`config.mk`:
```
export PLATFORM = ihp-sg13g2
export DESIGN_NAME = pc_redirect_unit
export DESIGN_NICKNAME = d
export VERILOG_FILES = /design/src/rtl/pc_redirect_unit.sv
export SDC_FILE = /design/constraint.sdc
export NUM_CORES = 1
export LEC_CHECK = 0
export ABC_AREA = 1
export BUFFER_PORTS_ARGS = -buffer_cell sg13g2_buf_2
export CORE_AREA = 20 20 144 147
export DETAILED_ROUTE_END_ITERATION = 8
export DIE_AREA = 0 0 164 167
export PLACE_DENSITY = 0.85
export SLEW_MARGIN = 40
export SYNTH_ARGS = -nofsm -noshare
export SYNTH_HDL_FRONTEND = slang
export SYNTH_SLANG_ARGS = --single-unit
export TNS_END_PERCENT = 1
```
`constraint.sdc`:
```
create_clock -name clk -period 4 [get_ports clk]
set_input_delay 0.4 -clock clk [delete_from_list [all_inputs] [get_ports clk]]
set_output_delay 0.4 -clock clk [all_outputs]
set_load 0.005 [all_outputs]
```
`src/rtl/pc_redirect_unit.sv`:
```
// Fetch PC generator for the MIPS front end.
// It holds the architectural fetch PC and picks one of N_SRC redirect sources
// by fixed priority, where index 0 is the highest priority. With no redirect
// it advances by FETCH_WIDTH words per accepted request.
// A redirect that arrives while the front end is frozen is buffered in a
// pending slot. A misaligned target parks the unit in ERR until the next
// redirect.
module pc_redirect_unit #(
  parameter int              N_SRC       = 4,
  parameter int              FETCH_WIDTH = 1,
  parameter int              ADDR_W      = 32,
  parameter logic [ADDR_W-1:0] RESET_PC  = 32'hBFC0_0000,
  localparam int             SRC_W       = (N_SRC > 1) ? $clog2(N_SRC) : 1
) (
  input  logic                    clk,
  input  logic                    resetn,
  input  logic [N_SRC-1:0]        redirect_valid_i,
  input  logic [N_SRC*ADDR_W-1:0] redirect_pc_i,
  input  logic                    hold_i,
  input  logic                    pc_ready_i,
  output logic [ADDR_W-1:0]       pc_o,
  output logic                    pc_valid_o,
  output logic                    addr_err_o,
  output logic                    pending_o,
  output logic [SRC_W-1:0]        redirect_src_o
);

  typedef enum logic {RUN, ERR} state_t;

  localparam logic [ADDR_W-1:0] STEP = ADDR_W'(FETCH_WIDTH * 4);

  state_t            state_reg, state_next;
  logic [ADDR_W-1:0] pc_reg, pc_next;
  logic              pending_reg, pending_next;
  logic [SRC_W-1:0]  pend_idx_reg, pend_idx_next;
  logic [ADDR_W-1:0] pend_pc_reg, pend_pc_next;
  logic [SRC_W-1:0]  src_reg, src_next;

  logic [ADDR_W-1:0] target_arr [N_SRC];
  logic              any_valid;
  logic [SRC_W-1:0]  win_idx;
  logic [ADDR_W-1:0] win_pc;
  logic              take_new;
  logic [SRC_W-1:0]  sel_idx;
  logic [ADDR_W-1:0] sel_pc;
  logic [ADDR_W-1:0] seq_pc;

  // Unpack the flat target bus into one entry per source.
  generate
    for (genvar gi = 0; gi < N_SRC; gi++) begin : g_unpack
      assign target_arr[gi] = redirect_pc_i[gi*ADDR_W +: ADDR_W];
    end
  endgenerate

  // Fixed-priority pick. The loop scans from the lowest priority upwards, so
  // the lowest valid index is the one left standing.
  always_comb begin
    win_idx = '0;
    win_pc  = target_arr[0];
    for (int k = N_SRC - 1; k >= 0; k--) begin
      if (redirect_valid_i[k]) begin
        win_idx = SRC_W'(k);
        win_pc  = target_arr[k];
      end
    end
  end

  assign any_valid = |redirect_valid_i;
  // A new redirect beats the buffered one when its priority is equal or better.
  assign take_new  = any_valid && (!pending_reg || (win_idx <= pend_idx_reg));
  assign sel_idx   = take_new ? win_idx : pend_idx_reg;
  assign sel_pc    = take_new ? win_pc  : pend_pc_reg;

  // Realign to the start of the current fetch group, then step one group.
  assign seq_pc = (pc_reg & ~(STEP - ADDR_W'(1))) + STEP;

  // The request is valid only when running, unfrozen, with nothing buffered.
  // It is also gated by reset so that nothing is requested while reset is held.
  assign pc_valid_o     = resetn && (state_reg == RUN) && !hold_i && !pending_reg;
  assign pc_o           = pc_reg;
  assign addr_err_o     = (state_reg == ERR);
  assign pending_o      = pending_reg;
  assign redirect_src_o = src_reg;

  // Next-state selection: buffer during hold, else apply a redirect, else advance.
  always_comb begin
    state_next    = state_reg;
    pc_next       = pc_reg;
    pending_next  = pending_reg;
    pend_idx_next = pend_idx_reg;
    pend_pc_next  = pend_pc_reg;
    src_next      = src_reg;
    if (hold_i) begin
      if (take_new) begin
        pending_next  = 1'b1;
        pend_idx_next = win_idx;
        pend_pc_next  = win_pc;
      end
    end else if (any_valid || pending_reg) begin
      // An unaccepted in-flight request is simply dropped here.
      pc_next      = sel_pc;
      pending_next = 1'b0;
      src_next     = sel_idx;
      state_next   = (sel_pc[1:0] != 2'b00) ? ERR : RUN;
    end else if ((state_reg == RUN) && pc_valid_o && pc_ready_i) begin
      pc_next = seq_pc;
    end
  end

  // State registers; the buffered redirect is discarded on reset.
  always_ff @(posedge clk or negedge resetn) begin
    if (!resetn) begin
      state_reg    <= RUN;
      pc_reg       <= RESET_PC;
      pending_reg  <= 1'b0;
      pend_idx_reg <= '0;
      pend_pc_reg  <= '0;
      src_reg      <= '0;
    end else begin
      state_reg    <= state_next;
      pc_reg       <= pc_next;
      pending_reg  <= pending_next;
      pend_idx_reg <= pend_idx_next;
      pend_pc_reg  <= pend_pc_next;
      src_reg      <= src_next;
    end
  end

endmodule

```
`ihp-sg13g2_excerpts/config.mk`:
```
# Excerpt of ihp-sg13g2/config.mk
# The design's config.mk overrides what is set with ?=.
export DONT_USE_CELLS += \
sg13g2_lgcp_1 \
sg13g2_sighold \
sg13g2_slgcp_1 \
sg13g2_dfrbp_2
export IO_PLACER_V ?= Metal2
export IO_PLACER_H ?= Metal3
export CORE_MARGIN ?= 17.5
export PLACE_DENSITY ?= 0.65
export MIN_ROUTING_LAYER    ?= Metal2
export MAX_ROUTING_LAYER    ?= Metal5
```
`ihp-sg13g2_excerpts/tech.lef`:
```
# Excerpt of ihp-sg13g2/lef/sg13g2_tech.lef
LAYER Metal1
  TYPE ROUTING ;
  DIRECTION HORIZONTAL ;
  PITCH 0.42 ;
  WIDTH 0.16 ;
END Metal1
LAYER Metal2
  TYPE ROUTING ;
  DIRECTION VERTICAL ;
  PITCH 0.48 ;
  WIDTH 0.20 ;
END Metal2
LAYER Metal3
  TYPE ROUTING ;
  DIRECTION HORIZONTAL ;
  PITCH 0.42 ;
  WIDTH 0.20 ;
END Metal3
LAYER Metal4
  TYPE ROUTING ;
  DIRECTION VERTICAL ;
  PITCH 0.48 ;
  WIDTH 0.20 ;
END Metal4
LAYER Metal5
  TYPE ROUTING ;
  DIRECTION HORIZONTAL ;
  PITCH 0.42 ;
  WIDTH 0.20 ;
END Metal5
# Excerpt of ihp-sg13g2/lef/sg13g2_stdcell.lef
SITE CoreSite
  CLASS CORE ;
  SIZE 0.48 BY 3.78 ;
END CoreSite
```
`ihp-sg13g2_excerpts/setRC.tcl`:
```
# Excerpt of ihp-sg13g2/setRC.tcl
# kohm/um and pF/um, for estimates until the routed wires are extracted.
set_layer_rc -layer Metal2 -resistance 2.53519E-03 -capacitance 1.69121E-04
set_layer_rc -layer Metal3 -resistance 1.54329E-03 -capacitance 1.82832E-04
set_layer_rc -layer Metal4 -resistance 6.31424E-04 -capacitance 1.66454E-04
set_layer_rc -layer Metal5 -resistance 6.84051E-04 -capacitance 8.57431E-05
set_wire_rc -signal -resistance 2.07259E-03 -capacitance 1.73072E-04
set_wire_rc -clock -resistance 2.48603E-03 -capacitance 1.44812E-04
```
`ihp-sg13g2_excerpts/cells.lib`:
```
/* An excerpt, not the whole library; the values are those that the flow read. It holds, for a
   selection of cell families, the type with the most instances after synthesis of the first run. It
   also covers part of the worst setup path after synthesis of the first run. Delay tables are given
   for some arcs of that path, cut to the rows and columns near its slews and loads. Further tables
   are examples, with their first few index points only. Other cells, attributes and tables are
   omitted. */
/* ihp-sg13g2/lib/sg13g2_stdcell_typ_1p20V_25C.lib */
library (sg13g2_stdcell_typ_1p20V_25C) {
  delay_model : table_lookup;
  capacitive_load_unit (1,pf);
  leakage_power_unit : "1pW";
  time_unit : "1ns";
  voltage_unit : "1V";
  input_threshold_pct_fall : 50;
  input_threshold_pct_rise : 50;
  nom_temperature : 25;
  nom_voltage : 1.2;
  output_threshold_pct_fall : 50;
  output_threshold_pct_rise : 50;
  slew_lower_threshold_pct_fall : 20;
  slew_lower_threshold_pct_rise : 20;
  slew_upper_threshold_pct_fall : 80;
  slew_upper_threshold_pct_rise : 80;
  operating_conditions (sg13g2_stdcell_typ_1p20V_25C) {
    process : 1;
    temperature : 25;
    voltage : 1.2;
  }
  lu_table_template (TIMING_DELAY_7x7ds1) {
    variable_1 : input_net_transition;
    variable_2 : total_output_net_capacitance;
  }
  power_lut_template (passive_POWER_7x1ds1) {
    variable_1 : input_transition_time;
  }
  cell (sg13g2_a21oi_1) {
    area : 9.072;
    cell_leakage_power : 114.477;
    pin (Y) {
      direction : "output";
      function : "!((A1*A2)+B1)";
    }
    pin (A1) {
      direction : "input";
      capacitance : 0.00301392;
    }
    pin (A2) {
      direction : "input";
      capacitance : 0.00304949;
    }
    pin (B1) {
      direction : "input";
      capacitance : 0.00287829;
    }
  }
  cell (sg13g2_dfrbpq_1) {
    area : 48.9888;
    cell_leakage_power : 510.516;
    pin (Q) {
      direction : "output";
      function : "IQ";
      timing () {
        related_pin : "CLK";
        timing_sense : non_unate;
        timing_type : rising_edge;
        cell_rise (TIMING_DELAY_7x7ds1) {
          index_1 ("0.0186, 0.0966, 0.174");
          index_2 ("0.001, 0.0234");
          values ( \
            "0.156312, 0.221556", \
            "0.193883, 0.259702", \
            "0.219552, 0.28525" \
          );
        }
      }
    }
    pin (CLK) {
      direction : "input";
      capacitance : 0.00276968;
      internal_power () {
        rise_power (passive_POWER_7x1ds1) {
          index_1 ("0.0186, 0.0966, 0.174");
          values ( \
            "0.0110468, 0.0106605, 0.0106869" \
          );
        }
      }
    }
    pin (D) {
      direction : "input";
      capacitance : 0.00141962;
    }
    pin (RESET_B) {
      direction : "input";
      capacitance : 0.00508666;
    }
    ff (IQ,IQN) {
      clear : "RESET_B'";
      clocked_on : "CLK";
      next_state : "D";
    }
  }
  cell (sg13g2_inv_1) {
    area : 5.4432;
    cell_leakage_power : 63.0032;
    pin (Y) {
      direction : "output";
      function : "!(A)";
    }
    pin (A) {
      direction : "input";
      capacitance : 0.00286745;
    }
  }
  cell (sg13g2_nand2_1) {
    area : 7.2576;
    pin (Y) {
      direction : "output";
      function : "!(A*B)";
      timing () {
        related_pin : "A";
        timing_sense : negative_unate;
        timing_type : combinational;
        cell_rise (TIMING_DELAY_7x7ds1) {
          index_1 ("0.0186, 0.0966");
          index_2 ("0.001, 0.0234");
          values ( \
            "0.022718, 0.0868603", \
            "0.0437056, 0.129513" \
          );
        }
      }
    }
    pin (A) {
      direction : "input";
      capacitance : 0.00288593;
    }
    pin (B) {
      direction : "input";
      capacitance : 0.00297812;
    }
  }
  cell (sg13g2_nand2_2) {
    area : 10.8864;
    pin (Y) {
      direction : "output";
      function : "!(A*B)";
      timing () {
        related_pin : "A";
        timing_sense : negative_unate;
        timing_type : combinational;
        cell_fall (TIMING_DELAY_7x7ds1) {
          index_1 ("0.0966, 0.174");
          index_2 ("0.001, 0.0468");
          values ( \
            "0.0486642, 0.169885", \
            "0.0604594, 0.205843" \
          );
        }
      }
    }
    pin (A) {
      direction : "input";
      capacitance : 0.00559162;
    }
    pin (B) {
      direction : "input";
      capacitance : 0.00571313;
    }
  }
  cell (sg13g2_nand3_1) {
    area : 9.072;
    pin (Y) {
      direction : "output";
      function : "!(A*B*C)";
      timing () {
        related_pin : "A";
        timing_sense : negative_unate;
        timing_type : combinational;
        cell_fall (TIMING_DELAY_7x7ds1) {
          index_1 ("0.0186, 0.0966, 0.174");
          index_2 ("0.001, 0.0234");
          values ( \
            "0.0439296, 0.180243", \
            "0.0694206, 0.217081", \
            "0.0856332, 0.252329" \
          );
        }
      }
    }
    pin (A) {
      direction : "input";
      capacitance : 0.00287977;
    }
    pin (B) {
      direction : "input";
      capacitance : 0.00300949;
    }
    pin (C) {
      direction : "input";
      capacitance : 0.00297917;
    }
  }
  cell (sg13g2_nand4_1) {
    area : 10.8864;
    pin (Y) {
      direction : "output";
      function : "!(A*B*C*D)";
      timing () {
        related_pin : "A";
        timing_sense : negative_unate;
        timing_type : combinational;
        cell_fall (TIMING_DELAY_7x7ds1) {
          index_1 ("0.0186, 0.0966, 0.174, 0.3294");
          index_2 ("0.001, 0.0234");
          values ( \
            "0.0571422, 0.23621", \
            "0.0832838, 0.269501", \
            "0.101703, 0.302745", \
            "0.128065, 0.362824" \
          );
        }
      }
    }
    pin (A) {
      direction : "input";
      capacitance : 0.00287103;
    }
    pin (B) {
      direction : "input";
      capacitance : 0.00301034;
    }
    pin (C) {
      direction : "input";
      capacitance : 0.00302907;
    }
    pin (D) {
      direction : "input";
      capacitance : 0.00299934;
    }
  }
  cell (sg13g2_nor3_2) {
    area : 16.3296;
    pin (Y) {
      direction : "output";
      function : "!(A+B+C)";
      timing () {
        related_pin : "C";
        timing_sense : negative_unate;
        timing_type : combinational;
        cell_rise (TIMING_DELAY_7x7ds1) {
          index_1 ("0.0186, 0.0966, 0.174, 0.3294");
          index_2 ("0.001, 0.0468, 0.078");
          values ( \
            "0.0462979, 0.253526, 0.390759", \
            "0.0695274, 0.282839, 0.420789", \
            "0.0837911, 0.313448, 0.451341", \
            "0.103388, 0.372808, 0.514885" \
          );
        }
      }
    }
    pin (A) {
      direction : "input";
      capacitance : 0.00575969;
    }
    pin (B) {
      direction : "input";
      capacitance : 0.0057518;
    }
    pin (C) {
      direction : "input";
      capacitance : 0.00557185;
    }
  }
  cell (sg13g2_o21ai_1) {
    area : 9.072;
    cell_leakage_power : 126.64;
    pin (Y) {
      direction : "output";
      function : "!((A1+A2)*B1)";
    }
    pin (A1) {
      direction : "input";
      capacitance : 0.00337155;
    }
    pin (A2) {
      direction : "input";
      capacitance : 0.0033406;
    }
    pin (B1) {
      direction : "input";
      capacitance : 0.00320963;
    }
  }
}
```
# Use of the excerpt's cells after synthesis of the first run

Cells by type:

| cell             | count | area of all instances (µm²) |
|---|---|---|
| o21ai_1          | 80    | 725.8 |
| a21oi_1          | 75    | 680.4 |
| dfrbpq_1         | 70    | 3429.2 |
| inv_1            | 63    | 342.9 |
| nand2_1          | 60    | 435.5 |
| nand3_1          | 16    | 145.2 |
| nor3_2           | 5     | 81.6 |
| nand4_1          | 5     | 54.4 |
| nand2_2          | 1     | 10.9 |
| other types (13) | 223   | 2309.4 |
| all cells        | 598   | 8215.3 |

# Slew, load and delay along the worst setup path after synthesis of the first run

OpenSTA, ideal clock, no wires.

Path type: register to register
Launch clock arrival: 0.0000 ns

Arc by arc:

| cell     | pins     | edges        | slew at the input (ns) | output load (pF) | arc delay (ns) | output arrival (ns) |
|---|---|---|---|---|---|---|
| dfrbpq_1 | CLK -> Q | rise -> rise | 0.0000                 | 0.0225           | 0.2098         | 0.2098 |
| nand2_2  | A -> Y   | rise -> fall | 0.0997                 | 0.0136           | 0.0828         | 0.2926 |
| nor3_2   | C -> Y   | fall -> rise | 0.0650                 | 0.0170           | 0.1339         | 0.4265 |
| nand4_1  | A -> Y   | rise -> fall | 0.1458                 | 0.0111           | 0.1831         | 0.6096 |
| nor3_2   | C -> Y   | fall -> rise | 0.1697                 | 0.0137           | 0.1463         | 0.7559 |
| nand4_1  | A -> Y   | rise -> fall | 0.1398                 | 0.0140           | 0.2064         | 0.9623 |
| nor3_2   | C -> Y   | fall -> rise | 0.1972                 | 0.0198           | 0.1832         | 1.1455 |
| nand4_1  | A -> Y   | rise -> fall | 0.1781                 | 0.0168           | 0.2447         | 1.3902 |
| nor3_2   | C -> Y   | fall -> rise | 0.2296                 | 0.0117           | 0.1476         | 1.5378 |
| nand4_1  | A -> Y   | rise -> fall | 0.1367                 | 0.0168           | 0.2296         | 1.7674 |
| nor3_2   | C -> Y   | fall -> rise | 0.2243                 | 0.0088           | 0.1312         | 1.8986 |
| nand3_1  | A -> Y   | rise -> fall | 0.1193                 | 0.0058           | 0.1067         | 2.0053 |
| nand2_1  | A -> Y   | fall -> rise | 0.0872                 | 0.0029           | 0.0483         | 2.0536 |
| nand3_1  | A -> Y   | rise -> fall | 0.0366                 | 0.0028           | 0.0612         | 2.1148 |
| nand2_1  | A -> Y   | fall -> rise | 0.0516                 | 0.0014           | 0.0329         | 2.1477 |

Arrival: 2.1477 ns
Required time: 3.8811 ns
Path slack: 1.7333 ns

==> metrics.yaml, run 1 <==
sta:
  drv_fanout: 1
  timing_hold_violations_final: 0
  min_period_ns: 2.761
  holdWs_ns: 0.3022
  drv_slew: 0
  setup-violations-final: 0
  worst_pin_slew_ns: 0.2990
  post-route-period-util_pct: 69.03
  clock.fmax_mhz: 362.2
  tns_ns: 0
  slew_headroom_pct: 88.08
  finalWorstSetupSlack_ns: 1.239
  clock_skew_ns: 0.002957
  rsz0062_at_grt: "no"
logic_synthesis:
  yosys-top-cells-count: "o21ai_1 (80), a21oi_1 (75), dfrbpq_1 (70)"
  synth_top_area_share_pct: 41.74
  synth_nets: 734
  synth.area.top_cells: "dfrbpq_1 (42%), o21ai_1 (8.8%), a21oi_1 (8.3%)"
  synth_most_common_cell: "o21ai_1"
  yosysSeqAreaShare_pct: 41.74
  synthCells: 598
  yosysTopAreaCell: "dfrbpq_1"
  yosys.cell_types.count: 22
  synth_warnings: 1
  ys_ff_latch: 70
  syn_avg_cell_area_sq_um: 13.74
  synth_ff_type: "dfrbpq_1"
  synth_area_sq_mm: 0.008217
routing:
  firstDrtPassIters: 4
  vias: 5093
  drc: 0
  routedWlPerCell_microns: 27.10
  totalWireLength_mm: 22.27
  via_per_inst: 6.196
  ant_nets: 0
  dr.first_iter.drc_count: 281
place:
  pre_cts_slack_ns: 1.309
  place_congestion: 0.6071
  dp_hpwl_mm: 18.62
  port_buffers: 172
grt:
  grt.overflow.total: 0
  grt_max_degree: 17
  first_global_vias: 5053
  grt_pass1_wl_mm: 34.08
  antenna_found_initial: 0
  grt_usage_pct: 10.88
floorplanning:
  ios: 173
  tap_cells: 0
  num_rows: 32
  coreArea_sq_mm: 0.01498
  die_area_sq_mm: 0.02739
  die_w_microns: 164
  die_y_microns: 167
  start_util_pct: 54.86
clock_network:
  clock_latency_ns: 0.33
  postCtsHoldBufs: 0
  clkTransAtPathRegs_ns: 0.03
  cts_sinks: 70
  clk_path_buf_depth: 2
  clockRootBuffer: "buf_4"
  postCtsSetupBuffers: 0
  htreeDepth: 4
  cts_tree: "built"
  cts_resized: 0
  cts_buffers: 17
power_and_ir_drop:
  power_density_mw_per_mm2: 190.7
  peakVddDrop_mv: 2.742
  swShare_pct: 21.91
  seqPwrFrac_pct: 57.3
  p_sw_mw: 0.4345
  clkPwrFrac_pct: 25.1
  combinationalPowerShare_pct: 17.6
  internal_power_mw: 1.549
  leakagePower_nw: 356.2
finish:
  fin_nets: 950
  antenna_cells: 0
  n_fill_cell: 723
  drive_gt1_share_pct: 23.84
  synthToLayoutAreaGrowth_pct: 26.54
setup_path:
  worst-r2r-setup-slack_ns: 1.24
  r2r-start: "pc_o[3]"
  cp-end-kind: "flop"
  crit_required_ns: 4.20
  r2r_end: "pc_o[26]"
  critPathMaxFanout: 6
  arrival_ns: 2.96
  rr_worst_depth: 14
  cp-startpoint: "pc_o[3]"
  crit_path_start_kind: "flop"
  critical_path_class: "flop to flop"
run_status:
  failed_checks: "fanout limit"
  outcome: "finished, violations left"
hold_path:
  hold_path_depth: 2
  hold_path.class: "flop to flop"
  worstHoldStart: "pc_o[1]"
  hold_path_end: "pc_o[1]"
run:
  maxCapViolations: 0
-- stage by stage --
stage	std cells	total power, mW	util (%)	instance area (sq um)
after floorplan	598	1.314	-	8217
after global placement	795	1.464	66.44	9952
after detailed placement	795	1.487	66.44	9952
after CTS	822	1.990	69.42	10400
after global routing	822	2.067	69.42	10400
final	822	1.983	69.42	10400
-- worst max-delay path, cell delays in order, from the launching register on --
cell      delay (ns)
dfrbpq_1        0.23
nand2_2         0.10
nor3_2          0.16
nand4_1         0.21
nor3_2          0.18
nand4_1         0.25
nor3_2          0.25
nand4_1         0.32
nor3_2          0.19
nand4_1         0.29
nor2_2          0.15
inv_1           0.08
a22oi_1         0.12
nand2_1         0.07
o21ai_1         0.04
-- placed cells by master (no fill, tap or decap), types with 19 or more instances in the layout --
master    count
a22oi_1      56
buf_2       172
nand2_1      60
a21oi_1      75
nor2_1       48
buf_1        69
dfrbpq_1     70
inv_1        73
a21o_1       35
o21ai_1      80
mux2_1       19
-- cell type report --
| cell class | instances | area (sq um) | share of cell area (%) |
|---|---|---|---|
| inverter | 63 | 342.9 | 3.298 |
| clock inverter | 10 | 54.43 | 0.5235 |
| sequential | 70 | 3429 | 32.98 |
| timing repair buffer | 241 | 2061 | 19.82 |
| clock buffer | 17 | 391.9 | 3.769 |
| multi-input combinational | 421 | 4119 | 39.61 |
-- how the worst max path moves through the flow --
| stage | end | slack [ns] | cells past startpoint |
|---|---|---|---|
| floorplan | pc_o[31] | 1.73 | 14 |
| global placement | pc_o[31] | 1.45 | 14 |
| detailed placement | pc_o[29] | 1.31 | 15 |
| CTS | pc_o[29] | 1.31 | 15 |
| global route | pc_o[29] | 1.01 | 15 |
| finish | pc_o[26] | 1.24 | 14 |
-- per-layer routing --
layer	track usage (%)	wire, microns
Metal4	0.2271	1042
Metal2	26.34	10800
Metal5	0	29
Metal3	17.78	10400
-- kinds of logic after synthesis --
logic type | Yosys count | share of synthesized area, %
AO/OA/AOI/OAI | 246 | 29.92
XOR/XNOR | 8 | 1.413
buffers and inverters | 107 | 8.150
flip-flops | 70 | 41.74
multiplexers | 19 | 4.196
AND/OR/NAND/NOR | 148 | 14.58
-- power groups by stage --
stage	logic [mW]	clock network, mW	registers [mW]
after floorplan	0.187	0	1.13
after detailed placement	0.346	0	1.14
after global routing	0.387	0.536	1.14
final	0.349	0.499	1.14
after CTS	0.349	0.507	1.13
after global placement	0.329	0	1.13
Note: power is estimated with default switching activity, not from simulation.
==> run 2: changes to the inputs <==
- CORE_AREA: 20 20 144 147 -> 20 20 147 150
- DIE_AREA: 0 0 164 167 -> 0 0 167 170
- PLACE_DENSITY: 0.85 -> 0.81
- clock period: 4 -> 2.7 ns (I/O delays scaled with it)
==> metrics.yaml, run 2 (synthesized netlist as in run 1, its figures left out) <==
run_status:
  outcome: "finished, violations left"
  failed_checks: "fanout limit"
place:
  place_congestion: 0.6195  # +2.0%
  port_buffers: 172  # unchanged
  dp_hpwl_mm: 18.07  # -3.0%
  pre_cts_slack_ns: 0.1958  # -1.113 ns
  placedCellCount: 794  # -0.13%
  post_dp_cell_area_sq_mm: 0.009945  # about the same
setup_path:
  max_stage_delay_ns: 0.24  # -0.08 ns
  arrival_ns: 2.67  # -0.29 ns
  r2r-start: "pc_o[2]"
  worst-r2r-setup-slack_ns: 0.25  # -0.99 ns
  crit_required_ns: 2.91  # -1.29 ns
  critPathMaxFanout: 5  # -1
  crit_top_cell: "nor3_2"
  worstPathCellList: "nand2_2, nor3_2, nand4_1, nor3_2, nand4_1, buf_2, nor3_2, nand4_1, buf_2, nor3_2, nand4_1, nor3_2, nand3_1, nand2_1, nand3_1, nand2_1"
  cpMaxStageDelayCell: "dfrbpq_1"
  cp-end-kind: "flop"
  critical_path_class: "flop to flop"
  crit_path_start_kind: "flop"
  rr_worst_depth: 16  # +2
  r2r_end: "pc_o[31]"
floorplanning:
  die_area_sq_mm: 0.02839  # +3.7%
  num_rows: 33  # +3.1%
  tap_cells: 0  # unchanged
  start_util_pct: 51.99  # -2.9 points
  coreArea_sq_mm: 0.01581  # +5.5%
  die_y_microns: 170  # +1.8%
  ios: 173  # unchanged
  die_w_microns: 167  # +1.8%
power_and_ir_drop:
  leakagePower_nw: 402.1  # +13%
  finalPower_mw: 2.940  # +48%
  power_density_mw_per_mm2: 282.1  # +48%
  peakVddDrop_mv: 6.753  # +150%
hold_path:
  hold_path_depth: 2  # unchanged
  worstHoldStart: "hold_i"
  hold_path.class: "primary input to flop"
  hold_path_end: "pend_pc_reg[26]"
finish:
  finish.instance_area_sq_mm: 0.01042  # +0.24%
  drive_gt1_share_pct: 24.00  # +0.16 points
  synthToLayoutAreaGrowth_pct: 26.85
  finish.utilization_pct: 65.94  # -3.5 points
  antenna_cells: 0  # unchanged
  fin_cells: 825  # +0.36%
  final_common_cell: "buf_2"
  final_cell_mix: "buf_2 (174), o21ai_1 (80), a21oi_1 (75), inv_1 (73)"
  fin_nets: 953  # +0.32%
sta:
  drv_slew: 0  # unchanged
  worst_pin_slew_ns: 0.4269  # +0.1279 ns
  slew_headroom_pct: 82.97  # -5.1 points
  drv_fanout: 1  # unchanged
  timing_hold_violations_final: 0  # unchanged
  post-route-period-util_pct: 90.90  # +22 points
  setup-violations-final: 0  # unchanged
  finalWorstSetupSlack_ns: 0.2457  # -0.9933 ns
  clock.fmax_mhz: 407.4  # +12%
  holdWs_ns: 0.2026  # -0.09964 ns
  rsz0062_at_grt: "no"
  clock_skew_ns: 0.006469  # +0.003512 ns
  tns_ns: 0  # unchanged
  min_period_ns: 2.454  # -0.3067 ns
routing:
  firstDrtPassIters: 4  # unchanged
  drc: 0  # unchanged
  vias: 5026  # -1.3%
  routedWlPerCell_microns: 26.30  # -2.9%
  ant_nets: 0  # unchanged
  totalWireLength_mm: 21.70  # -2.6%
  dr.first_iter.drc_count: 322  # +15%
  via_per_inst: 6.092  # -1.7%
clock_network:
  clk_path_buf_depth: 2  # unchanged
  htreeDepth: 4  # unchanged
  cts_sinks: 70  # unchanged
  clock_latency_ns: 0.34  # about the same
  cts_tree: "built"
  cts_buffers: 17  # unchanged
  clockRootBuffer: "buf_4"
  clkTransAtPathRegs_ns: 0.03  # about the same
grt:
  grt.overflow.total: 0  # unchanged
  grt_usage_pct: 10.27  # -0.60 points
  grt_pass1_wl_mm: 33.47  # -1.8%
  antenna_found_initial: 0  # unchanged
  first_global_vias: 5056  # +0.059%
  grt_max_degree: 17  # unchanged
run:
  maxCapViolations: 0  # unchanged
==> run 2: routing by layer <==
layer	share of wire [%]	GRT usage [%]	routed length (microns)
Metal2	48	24.35	10340
Metal3	49	17.51	10610
Metal4	3.2	0.06441	685
Metal5	0.27	0	59
==> run 2: final cells by class <==
cell class	count	area [sq um]
Timing Repair Buffer	244	2087
Multi-Input combinational cell	421	4119
Inverter	63	342.9
Sequential cell	70	3429
Fill cell	803	5383
Clock inverter	10	54.43
Clock buffer	17	391.9
==> run 2: timing repair <==
item / 4_1_cts / 5_1_grt
setup endpoints to repair: 0 / 6
setup buffers: 0 / 4
hold endpoints to repair: 0 / 0
gates resized for setup: 0 / 0
hold buffers: 0 / 0
==> run 2: worst max-delay path: cells and delay by family (launching register included) <==
kind,cells,cell delay [ns]
DFF,1,0.24
buffers and inverters,2,0.24
and+or+nand+nor,14,1.87
==> run 2: power by group <==
part,switching [mW],internal [mW]
clock network,0.292,0.457
registers,0.0824,1.60
logic,0.272,0.239
total,0.646,2.29
==> run 2: worst max path at each step <==
| stage | end | cells after the start | start | slack (ns) |
|---|---|---|---|---|
| final | pc_o[31] | 16 | pc_o[2] | 0.25 |
| after global routing | pc_o[31] | 16 | pc_o[2] | 0.04 |
| after CTS | pc_o[31] | 14 | pc_o[2] | 0.16 |
| after detailed placement | pc_o[31] | 14 | pc_o[2] | 0.20 |
| after global placement | pc_o[31] | 14 | pc_o[2] | 0.34 |
| after floorplan | pc_o[31] | 14 | pc_o[2] | 0.43 |
==> run 3: changes to the inputs <==
==> constraint.sdc (replaced) <==
create_clock -name clk -period 2.7 [get_ports clk]
set_input_delay 0.405 -clock clk [delete_from_list [all_inputs] [get_ports clk]]
set_output_delay 0.405 -clock clk [all_outputs]
set_load 0.005 [all_outputs]
==> metrics.yaml, run 3 (synthesized netlist as in run 1, its figures left out) <==
run:
  maxCapViolations: 0  # unchanged
sta:
  worst_pin_slew_ns: 0.3957  # -0.03118 ns
  timing_hold_violations_final: 0  # unchanged
  slew_headroom_pct: 84.22  # +1.2 points
  tns_ns: 0  # unchanged
  setup-violations-final: 0  # unchanged
  clock_skew_ns: 0.003851  # -0.002618 ns
  clock.fmax_mhz: 421.2  # +3.4%
  rsz0062_at_grt: "no"
  drv_slew: 0  # unchanged
  drv_fanout: 1  # unchanged
  holdWs_ns: 0.3028  # +0.1003 ns
  post-route-period-util_pct: 87.94  # -3.0 points
  min_period_ns: 2.374  # -0.07998 ns
grt:
  first_global_vias: 5050  # -0.12%
  grt_pass1_wl_mm: 33.49  # about the same
  grt_max_degree: 17  # unchanged
  antenna_found_initial: 0  # unchanged
  grt_usage_pct: 10.22  # -0.049 points
  grt.overflow.total: 0  # unchanged
clock_network:
  clkTransAtPathRegs_ns: 0.03  # about the same
  cts_tree: "built"
  htreeDepth: 4  # unchanged
  postCtsHoldBufs: 0  # unchanged
  clk_path_buf_depth: 2  # unchanged
  clockRootBuffer: "buf_4"
  cts_resized: 0  # unchanged
  cts_sinks: 70  # unchanged
  clock_latency_ns: 0.33  # about the same
  cts_buffers: 17  # unchanged
floorplanning:
  die_area_sq_mm: 0.02839  # unchanged
  tap_cells: 0  # unchanged
  ios: 173  # unchanged
  die_w_microns: 167  # unchanged
  die_y_microns: 170  # unchanged
  start_util_pct: 51.99  # unchanged
  num_rows: 33  # unchanged
  coreArea_sq_mm: 0.01581  # unchanged
place:
  post_dp_cell_area_sq_mm: 0.009961  # +0.16%
  place_congestion: 0.6172  # -0.37%
  port_buffers: 172  # unchanged
  placedCellCount: 796  # +0.25%
  dp_hpwl_mm: 18.32  # +1.4%
setup_path:
  critical_path_class: "flop to flop"
  arrival_ns: 2.58  # -0.09 ns
  max_stage_delay_ns: 0.24  # about the same
  crit_top_cell: "nor3_2"
  crit_required_ns: 2.91  # about the same
  cp-end-kind: "flop"
  cpMaxStageDelayCell: "nand4_1"
  crit_path_start_kind: "flop"
  worstPathCellList: "nand2_2, nor3_2, nand4_1, nor3_2, nand4_1, nor3_2, nand4_1, nor3_2, nand4_1, buf_4, nor3_2, nand3_1, nand2_1, nand3_1, nand2_1"
  critPathMaxFanout: 5  # unchanged
finish:
  antenna_cells: 0  # unchanged
  n_fill_cell: 806  # +0.37%
  drive_gt1_share_pct: 24.03  # +0.029 points
  multi_input_area_sq_mm: 0.004119  # unchanged
  finish.instance_area_sq_mm: 0.01042  # about the same
  seqCellArea_sq_mm: 0.003429  # unchanged
  fin_cells: 824  # -0.12%
  fin_nets: 952  # -0.10%
  final_cell_mix: "buf_2 (173), o21ai_1 (80), a21oi_1 (75), inv_1 (73), dfrbpq_1 (70)"
  synthToLayoutAreaGrowth_pct: 26.83  # about the same
  final_common_cell: "buf_2"
routing:
  wl_metal3_mm: 10.36  # -2.3%
  vias: 5033  # +0.14%
  ant_nets: 0  # unchanged
  drc: 0  # unchanged
  highest_layer: "Metal4"
  totalWireLength_mm: 21.63  # -0.33%
  wl_metal4_microns: 826  # +21%
  via_per_inst: 6.108  # +0.26%
  routedWlPerCell_microns: 26.25  # -0.21%
  firstDrtPassIters: 4  # unchanged
  dr.first_iter.drc_count: 348  # +8.1%
  metal2_length_mm: 10.44  # +0.94%
run_status:
  failed_checks: "fanout limit"
  outcome: "finished, violations left"
power_and_ir_drop:
  peakVddDrop_mv: 4.251  # -37%
  power_density_mw_per_mm2: 281.0  # -0.40%
  finalPower_mw: 2.928  # -0.42%
  leakagePower_nw: 403.8  # +0.41%
hold_path:
  hold_path.class: "primary input to asynchronous set/reset pin"
## run 3: cell count changes in the layout (fill, tap and decap cells not counted), sizes merged
cell  before  now
buf      261  260
## run 3: layout make-up
class                      instances  share of cell area, %
clock buffer                      17                  3.760
multi-input combinational        421                  39.52
sequential                        70                  32.90
timing repair buffer             243                  20.00
inverter                          63                  3.290
clock inverter                    10                 0.5223
## run 3: report_power, final
part           total, mW  switching (mW)  internal [mW]
Clock              0.738           0.281          0.457
Sequential          1.68          0.0810           1.60
Combinational      0.511           0.271          0.239
Total               2.93           0.634           2.29
## run 3: worst max-delay path: cells and delay by family, from the launching register on
family                 cells  cell delay [ns]
buffers and inverters      1             0.11
DFF                        1             0.23
and+or+nand+nor           14             1.90
## run 3: per-stage QoR
stage               util (%)  setup slack (ns)
floorplan                  -            0.4333
CTS                    65.84            0.2710
finish                 65.93            0.3257
global route           65.93           0.08917
detailed placement     63.02            0.2754
global placement       63.02            0.3497
## run 3: worst paths after layout
path,from,end,slack (ns),cells after the start
worst max-delay path,pc_o[2],pc_o[31],0.33,15
worst min-delay path,resetn,pc_o[20],0.30,1
worst max register to register,pc_o[2],pc_o[31],0.33,15
worst min register to register,pend_pc_reg[31],pend_pc_reg[31],0.30,2
max in group asynchronous,resetn,pend_pc_reg[1],1.43,5
min in group clk,pend_pc_reg[31],pend_pc_reg[31],0.30,2
## run 3: routing by layer
layer,vias to the layer above,track usage [%]
Metal5,-,0
Metal4,0,0
Metal3,169,16.88
Metal2,2285,25.02
Metal1,2579,-
## run 3: what timing repair did
item                                    CTS  global route
setup buffers                             0             1
endpoints found under the setup margin    0             4
hold endpoints to repair                  0             0
